### src/rtl/bcd_pkg.sv
// bcd_pkg: shared FSM encoding and active-low seven-segment patterns
package bcd_pkg;
    typedef enum logic [1:0] {ST_IDLE, ST_SHIFT, ST_FINISH} state_t;
    localparam logic [6:0] SEG_BLANK = 7'h7F;
    localparam logic [6:0] SEG_DASH = 7'h3F;
    localparam logic [6:0] SEG_TABLE [10] = '{
        7'h40, 7'h79, 7'h24, 7'h30, 7'h19,
        7'h12, 7'h02, 7'h78, 7'h00, 7'h10
    };
endpackage

### src/rtl/seg7_decode.sv
// seg7_decode: one BCD digit to active-low segments with blank and dash overrides
module seg7_decode
    import bcd_pkg::*;
(
    input  logic [3:0] i_bcd,
    input  logic       i_blank,
    input  logic       i_dash,
    output logic [6:0] o_seg
);
    assign o_seg = i_dash ? SEG_DASH : (i_blank || i_bcd > 4'd9) ? SEG_BLANK : SEG_TABLE[i_bcd];
endmodule

### src/rtl/bcd_display_driver.sv
// bcd_display_driver: double-dabble binary to BCD conversion driving seven-segment displays
module bcd_display_driver
    import bcd_pkg::*;
#(
    parameter int WIDTH    = 8,
    parameter int DIGITS   = 3,
    parameter int BLANK_LZ = 1
) (
    input  logic                  CLOCK_50,
    input  logic                  RESET_N,
    input  logic [WIDTH-1:0]      VALUE,
    input  logic                  START,
    output logic                  BUSY,
    output logic                  DONE,
    output logic [4*DIGITS-1:0]   BCD,
    output logic [7*DIGITS-1:0]   HEX,
    output logic                  OVERFLOW
);
    localparam int ACC_D = (WIDTH + 2) / 3 + 1;
    localparam int ACC_W = 4 * ACC_D;
    localparam int CW = $clog2(WIDTH + 1);
    localparam logic [CW-1:0] CNT_LAST = CW'(WIDTH);

    state_t r_state, w_next;
    logic [WIDTH-1:0] r_val;
    logic [ACC_W-1:0] r_acc, w_adj;
    logic [CW-1:0] r_cnt;
    logic r_done, r_ovf;
    logic [4*DIGITS-1:0] r_bcd;
    logic [4*DIGITS+ACC_W-1:0] w_wide;
    logic [DIGITS-1:0] w_blank;
    logic w_accept, w_last;

    assign w_accept = START && r_state != ST_SHIFT;
    assign w_last = r_state == ST_SHIFT && r_cnt == CNT_LAST;
    assign w_wide = {{(4*DIGITS){1'b0}}, r_acc};

    for (genvar g = 0; g < ACC_D; g++) begin : g_adj
        assign w_adj[4*g +: 4] = r_acc[4*g +: 4] >= 4'd5 ? r_acc[4*g +: 4] + 4'd3 : r_acc[4*g +: 4];
    end

    // state register
    always_ff @(posedge CLOCK_50 or negedge RESET_N) begin
        if (!RESET_N) r_state <= ST_IDLE;
        else r_state <= w_next;
    end

    // next state: accept from any non-shifting state, leave SHIFT after the final shift count
    always_comb begin
        w_next = r_state;
        w_next = w_accept ? ST_SHIFT : w_last ? ST_FINISH : r_state == ST_FINISH ? ST_IDLE : r_state;
    end

    // datapath: capture on accept, shift while counting, publish results on FINISH entry
    always_ff @(posedge CLOCK_50 or negedge RESET_N) begin
        if (!RESET_N) begin
            r_val <= '0;
            r_acc <= '0;
            r_cnt <= '0;
            r_done <= 1'b0;
            r_ovf <= 1'b0;
            r_bcd <= '0;
        end else begin
            if (w_accept) begin
                r_val <= VALUE;
                r_acc <= '0;
                r_cnt <= '0;
            end else if (r_state == ST_SHIFT && !w_last) begin
                r_acc <= ACC_W'({w_adj, r_val[WIDTH-1]});
                r_val <= {r_val[WIDTH-2:0], 1'b0};
                r_cnt <= r_cnt + CW'(1);
            end
            r_done <= w_last;
            if (w_last) begin
                r_bcd <= w_wide[4*DIGITS-1:0];
                r_ovf <= |w_wide[4*DIGITS+ACC_W-1:4*DIGITS];
            end
        end
    end

    // a digit is blank when it and every digit above it are zero; the ones digit always shows
    for (genvar g = 0; g < DIGITS; g++) begin : g_dec
        assign w_blank[g] = BLANK_LZ != 0 && g != 0 && (r_bcd >> (4*g)) == '0;
        seg7_decode u_dec (
            .i_bcd   (r_bcd[4*g +: 4]),
            .i_blank (w_blank[g]),
            .i_dash  (r_ovf),
            .o_seg   (HEX[7*g +: 7])
        );
    end

    assign BUSY = r_state == ST_SHIFT;
    assign DONE = r_done;
    assign BCD = r_bcd;
    assign OVERFLOW = r_ovf;
endmodule

### config.mk
export PLATFORM = asap7
export DESIGN_NAME = bcd_display_driver
export DESIGN_NICKNAME = d
export VERILOG_FILES = /design/src/rtl/bcd_pkg.sv /design/src/rtl/seg7_decode.sv /design/src/rtl/bcd_display_driver.sv
export SDC_FILE = /design/constraint.sdc
export NUM_CORES = 1
export LEC_CHECK = 0
export BUFFER_PORTS_ARGS = -buffer_cell BUFx2_ASAP7_75t_R
export CAP_MARGIN = 5
export CORE_MARGIN = 2
export CORE_UTILIZATION = 35
export CORNER = WC
export DETAILED_ROUTE_END_ITERATION = 12
export PLACE_DENSITY_LB_ADDON = 0.15
export SYNTH_ARGS = -nofsm -noshare
export SYNTH_HDL_FRONTEND = slang
export SYNTH_SLANG_ARGS = --single-unit
### constraint.sdc
# times in ps, capacitances in fF
create_clock -name CLOCK_50 -period 1060 [get_ports CLOCK_50]
set_clock_uncertainty 10 [all_clocks]
set_input_delay 0 -clock CLOCK_50 [delete_from_list [all_inputs] [get_ports CLOCK_50]]
set_output_delay 0 -clock CLOCK_50 [all_outputs]
set_load 0.5 [all_outputs]
==> results of run 1 <==
==> cell usage in the layout (no fill, tap or decap), types with 2 or more instances in the layout <==
| cell | Yosys | final |
|---|---|---|
| AND2x2 | 4 | 4 |
| AND3x1 | 12 | 12 |
| AND4x1 | 3 | 3 |
| AND5x1 | 2 | 2 |
| AO21x1 | 44 | 44 |
| AO221x1 | 2 | 2 |
| AO32x1 | 5 | 5 |
| AOI211x1 | 3 | 3 |
| AOI21x1 | 7 | 7 |
| AOI221x1 | 5 | 5 |
| BUFx2 | 20 | 78 |
| BUFx4 | 0 | 5 |
| DFFASRHQNx1 | 44 | 44 |
| INVx1 | 35 | 35 |
| INVx2 | 3 | 3 |
| NAND2x1 | 24 | 24 |
| NAND2x2 | 3 | 3 |
| NOR2x1 | 16 | 16 |
| OA211x2 | 16 | 16 |
| OA21x2 | 26 | 26 |
| OA22x2 | 4 | 4 |
| OAI21x1 | 7 | 7 |
| OAI22x1 | 4 | 4 |
| OR2x2 | 7 | 7 |
| OR3x1 | 4 | 4 |
| TIEHIx1 | 1 | 44 |
| XNOR2x2 | 4 | 4 |
==> routing by layer <==
layer	vias up	track usage (%)	part of all wire, %
M7	-	0	0
M3	136	8.98	48
M2	1745	11.6	44
M1	1256	-	-
M4	15	1.34	6.8
M5	0	0.740	1.1
M6	0	0	0
==> through the flow <==
step                power (mW)  hold slack (ps)  area (sq um)  cells
global route             0.287             3.48          51.2    501
CTS                      0.275             3.41          51.2    501
global placement         0.249             27.2          48.2    464
floorplan                0.229            -38.2          44.8    364
detailed placement       0.250             27.1          48.2    464
finish                   0.272            -1.46          51.2    501
==> area by class of cell <==
class,count,area [sq um]
Tap cell,80,2.33
Tie cell,44,1.92
Fill cell,631,67.8
Clock inverter,1,0.0729
Clock buffer,7,0.787
Timing Repair Buffer,77,5.61
Inverter,40,1.90
Sequential cell,44,16.7
Multi-Input combinational cell,208,21.9
==> kinds of logic (layout without fill, tap and decap cells) <==
| logic type | after synthesis | in the layout | share of synthesized area, % |
|---|---|---|---|
| other | 1 | 44 | 0.102 |
| AOI/OAI and AO/OA | 124 | 124 | 31.9 |
| DFF | 44 | 44 | 38.8 |
| and+or+nand+nor | 79 | 79 | 17.1 |
| xor gates and xnor gates | 5 | 5 | 1.87 |
| buffers and inverters | 68 | 125 | 10.1 |
==> where the power goes <==
| part | switching, mW | leakage (nW) | total [mW] | internal, mW |
|---|---|---|---|---|
| clock network | 0.0120 | 14.5 | 0.0228 | 0.0108 |
| registers | 0.0296 | 103 | 0.0937 | 0.0640 |
| logic | 0.0707 | 363 | 0.156 | 0.0847 |
==> how the worst min path moves through the flow <==
stage	from	end	slack, ps
after floorplan	RESET_N	BCD[0]	-38
after global placement	VALUE[6]	r_val[6]	27
after detailed placement	RESET_N	r_state[0]	27
after CTS	RESET_N	r_val[2]	3
after global routing	RESET_N	r_val[3]	3
final	RESET_N	r_cnt[3]	-1
==> sequential cells by signal, summed over array words and instances, names as in the netlist <==
register  flops
OVERFLOW      1
r_cnt         4
DONE          1
BCD          12
r_state       2
r_val         8
r_acc        16
==> tightest hold or removal path, stage by stage <==
cell and delay [ps]:
BUFx2 19, BUFx2 23, BUFx2 28, BUFx2 74
==> reports/qor.yml, run 1 <==
wl_per_cell_um: 1.76
violations: "hold timing"
grt_usage_pct: 4.68
min_period_ps: 449
fin_util_pct: 43.0
nets: 431
syn_area_sq_um: 43.0
drt_iter0_markers: 70
clock_latency_ps: 82
dieWidth_um: 15.1
peakVddDrop_v: 0.00180
worst-setup-path-type: "reg -> reg"
synth_area_per_cell_sq_um: 0.134
min_period_over_period_pct: 42.4
cts_resized: 0
setup-tns-final_ps: 0
max_stage_delay_ps: 112
rsz0062_at_grt: "false"
grt-ovfl-total: 0
yosysSeqAreaShare_pct: 38.8
r2r_start: "r_state[0]"
cts-root-buf: "BUFx4"
setup_slack_ps: 611
cp_max_fo: 16
yosysWarnings: 1
die_height_um: 15.1
setup_viol: 0
fmax_mhz: 2220
synth_flop_cell: "DFFASRHQNx1"
whs_ps: -1.46
crit_chain: "INVx2, AO21x1, OA21x2, AO32x1"
regToRegEndpoint: "r_acc[5]"
h-tree-depth: 2
num_io_pins: 47
grt_pass1_vias: 2844
grt_pass1_wl_um: 1450
reg2reg_depth: 4
hold_path_class: "in -> async"
cts_tree: "done"
crit_buf_inv: 1
cp_slowest_cell: "AO21x1"
crit_path_start_kind: "flop"
path_clk_slew_ps: 36
path_delay_family: "compound AO/OA/AOI/OAI gates"
place_hpwl_um: 665
end_kind: "flop"
report.final.hold_viol_count: 6
synthCells: 321
synth_area_leaders: "DFFASRHQNx1 (39%), AO21x1 (9.0%), OA21x2 (6.2%), NAND2x1 (4.9%), OA211x2 (4.3%)"
n_antenna_cell: 0
clockBufferDepth: 2
vias: 3152
io_buffers: 46
async_reset_ff_share_pct: 100
yosys-top-cells-count: "AO21x1 (44), DFFASRHQNx1 (44), INVx1 (35), OA21x2 (26), NAND2x1 (24)"
cts_buffers: 5
crit_start: "r_state[0]"
synth_top_cell_by_area: "DFFASRHQNx1"
yosysUniqueCellTypes: 36
place_ws_ps: 613
cp.depth: 4
core-area_sq_um: 119
clock_sinks: 44
wl_m3_um: 423
outcome: "complete, but fails checks"
ant_nets: 0
crit_arrival_ps: 493
drive_above_1_share_pct: 37.3
slew_violations: 0
drc_errors: 0
slew_headroom_pct: 38.1
tightest_slew_ps: 198
rows: 40
total_leakage_power_nw: 480
critPathRequiredTime_ps: 1103
wl_m2_um: 388
postCtsSetupRepairBufs: 0
cts.hold.buffers_added: 29
crit_end: "r_acc[5]"
wl_m4_um: 60
powerDensity_mw_per_mm2: 5320
place_congestion: 0.538
drv_cap: 0
viasPerCell: 6.29
syn_to_final_growth_pct: 19.2
dieArea_sq_um: 227
yosys.area.top_type_share_pct: 38.8
first_pass_iters: 4
regToRegSetupSlack_ps: 611
ys_ff_latch: 44
grt_max_degree: 28
start_util_pct: 36.1
drt-total-wl_um: 883
(Power assumes the default switching activity.)
==> run 2: changes to the inputs <==
==> constraint.sdc (replaced) <==
# times in ps, capacitances in fF
create_clock -name CLOCK_50 -period 470 [get_ports CLOCK_50]
set_clock_uncertainty 10 [all_clocks]
set_input_delay 0 -clock CLOCK_50 [delete_from_list [all_inputs] [get_ports CLOCK_50]]
set_output_delay 0 -clock CLOCK_50 [all_outputs]
set_load 0.5 [all_outputs]
==> run 2 against run 1 <==
Net effect: the run now ends clean; core utilization is 0.26 points higher; critical path depth rose by 1; die area unchanged; cell count grew 0.80%; flip-flop and latch count did not move; clock power rose by 130%; hold slack improved by 3.9 ps; global-route usage up 0.051 points; count of clock-buffer cells in the layout fell by 1; sequential power is 130% higher; largest cell class unchanged.
==> reports/qor.yml, run 2 (same netlist as run 1, synthesis figures left out) <==
outcome: "completed"
first_pass_iters: 2  # -2
ant_nets: 0  # unchanged
place_congestion: 0.524  # -2.7%
place_ws_ps: 57.7  # -555 ps
mostFrequentLayoutCell: "BUFx2"
hold_path_class: "in -> reg"
placed_area_sq_um: 48.4  # +0.30%
drt_iter0_markers: 111  # +59%
hold_start: "START"
power_switching_uw: 254  # +130%
clock_latency_ps: 84  # +2 ps
grt_pass1_vias: 2964  # +4.2%
setup_viol: 0  # unchanged
slew_headroom_pct: 20.4  # -18 points
setup_slack_ps: 32.8  # -578 ps
place_hpwl_um: 643  # -3.2%
swShare_pct: 41.4  # +0.097 points
powerDensity_mw_per_mm2: 11900  # +120%
place_inst: 466  # +0.43%
end_kind: "output port"
rsz0062_at_grt: "false"
postCtsSetupRepairBufs: 0  # unchanged
grt_max_degree: 37  # +32%
critPathRequiredTime_ps: 460  # -643 ps
fillers: 643  # +1.9%
seqPwrFrac_pct: 34.3  # about the same
crit_end: "HEX[10]"
worst-setup-path-type: "reg -> out"
grt_pass1_wl_um: 1460  # +0.76%
cts_tree: "done"
cts_buffers: 5  # unchanged
tightest_slew_ps: 255  # +56.6 ps
regToRegSetupSlack_ps: 52  # -558 ps
vias: 3216  # +2.0%
regToRegEndpoint: "OVERFLOW"
power.clock.fraction_pct: 8.6  # +0.2 points
rows: 40  # unchanged
reg2reg_depth: 6  # +2
path_clk_slew_ps: 40  # +4 ps
crit_path_start_kind: "flop"
dieArea_sq_um: 227  # unchanged
drive_above_1_share_pct: 37.9  # +0.59 points
slew_violations: 0  # unchanged
nets: 435  # +0.93%
min_period_ps: 437
seq_area_sq_um: 16.7  # unchanged
die_height_um: 15.1  # unchanged
finalInstanceArea_sq_um: 51.5  # +0.60%
num_io_pins: 47  # unchanged
final_cell_mix: "BUFx2 (81), DFFASRHQNx1 (44), TIEHIx1 (44), AO21x1 (44), INVx1 (35)"
total_power_uw: 615  # +130%
crit_arrival_ps: 427  # -65 ps
min_period_over_period_pct: 93.0
syn_to_final_growth_pct: 19.9
viasPerCell: 6.37  # +1.2%
peakVddDrop_v: 0.00529  # +190%
cts-root-buf: "BUFx4"
h-tree-depth: 2  # unchanged
clock_sinks: 44  # unchanged
r2r_start: "r_cnt[3]"
n_antenna_cell: 0  # unchanged
drt-total-wl_um: 872  # -1.2%
fmax_mhz: 2290
setup-tns-final_ps: 0  # unchanged
top_register: "r_acc"
internal_power_uw: 360  # +130%
power_frac_comb_pct: 57.1  # about the same
total_leakage_power_nw: 485  # +1.0%
core-area_sq_um: 119  # unchanged
drc_errors: 0  # unchanged
clockBufferDepth: 2  # unchanged
grt-ovfl-total: 0  # unchanged
largest_register_ffs: 16  # unchanged
wl_per_cell_um: 1.73  # -2.0%
io_buffers: 46  # unchanged
stdcell_count: 505  # +0.80%
multi_input_area_sq_um: 21.9  # unchanged
report.final.hold_viol_count: 0  # -6
dieWidth_um: 15.1  # unchanged
start_util_pct: 36.1  # unchanged
grt_usage_pct: 4.73  # +0.051 points
cp_max_fo: 10  # -6
crit_start: "BCD[9]"
drv_cap: 0  # unchanged
-- run 2: power groups by stage --
stage,sequential (mW),combinational (mW),clock (mW)
4_1_cts,0.211,0.357,0.0543
3_3_place_gp,0.213,0.349,0
2_1_floorplan,0.177,0.340,0
6_report,0.211,0.351,0.0529
3_5_place_dp,0.214,0.350,0
5_1_grt,0.217,0.376,0.0567
-- run 2: per-layer routing --
metal	wire [um]	vias to the layer above	GRT usage, %
M1	-	1264	-
M2	401	1839	11.8
M3	413	100	9.06
M4	49	13	1.40
M5	8	0	0.687
M6	0	0	0
M7	0	-	0
-- run 2: final cells by class --
type	count	area share (%)
clock inverters	2	0.311
inverters	40	3.68
clock buffers	6	1.39
tie cells	44	3.74
multi-input cells	208	42.5
repair buffers	81	11.5
well taps	80	4.53
flip-flops and latches	44	32.4
-- run 2: worst min path at each step --
stage	end	slack, ps	cells past startpoint
detailed placement	r_val[5]	27	3
floorplan	BCD[0]	-38	0
global route	r_state[1]	3	5
CTS	r_state[1]	2	5
global placement	r_val[5]	26	3
finish	r_state[1]	2	5
-- run 2: worst max-delay path, stage by stage (launching register included) --
cell,delay [ps]
DFFASRHQNx1,149
AND4x1,56
INVx1,17
AND4x1,67
OAI21x1,20
BUFx2,34
-- run 2: repair_timing --
action / 4_1_cts / 5_1_grt
resized for setup: 0 / 0
hold buffers: 31 / 0
endpoints found under the hold margin: 48 / 0
-- run 2: metrics by stage --
step / util [%] / hold slack (ps)
floorplan: - / -38.2
global placement: 40.6 / 26.2
detailed placement: 40.6 / 26.8
CTS: 43.3 / 1.70
global route: 43.3 / 2.78
finish: 43.3 / 2.41
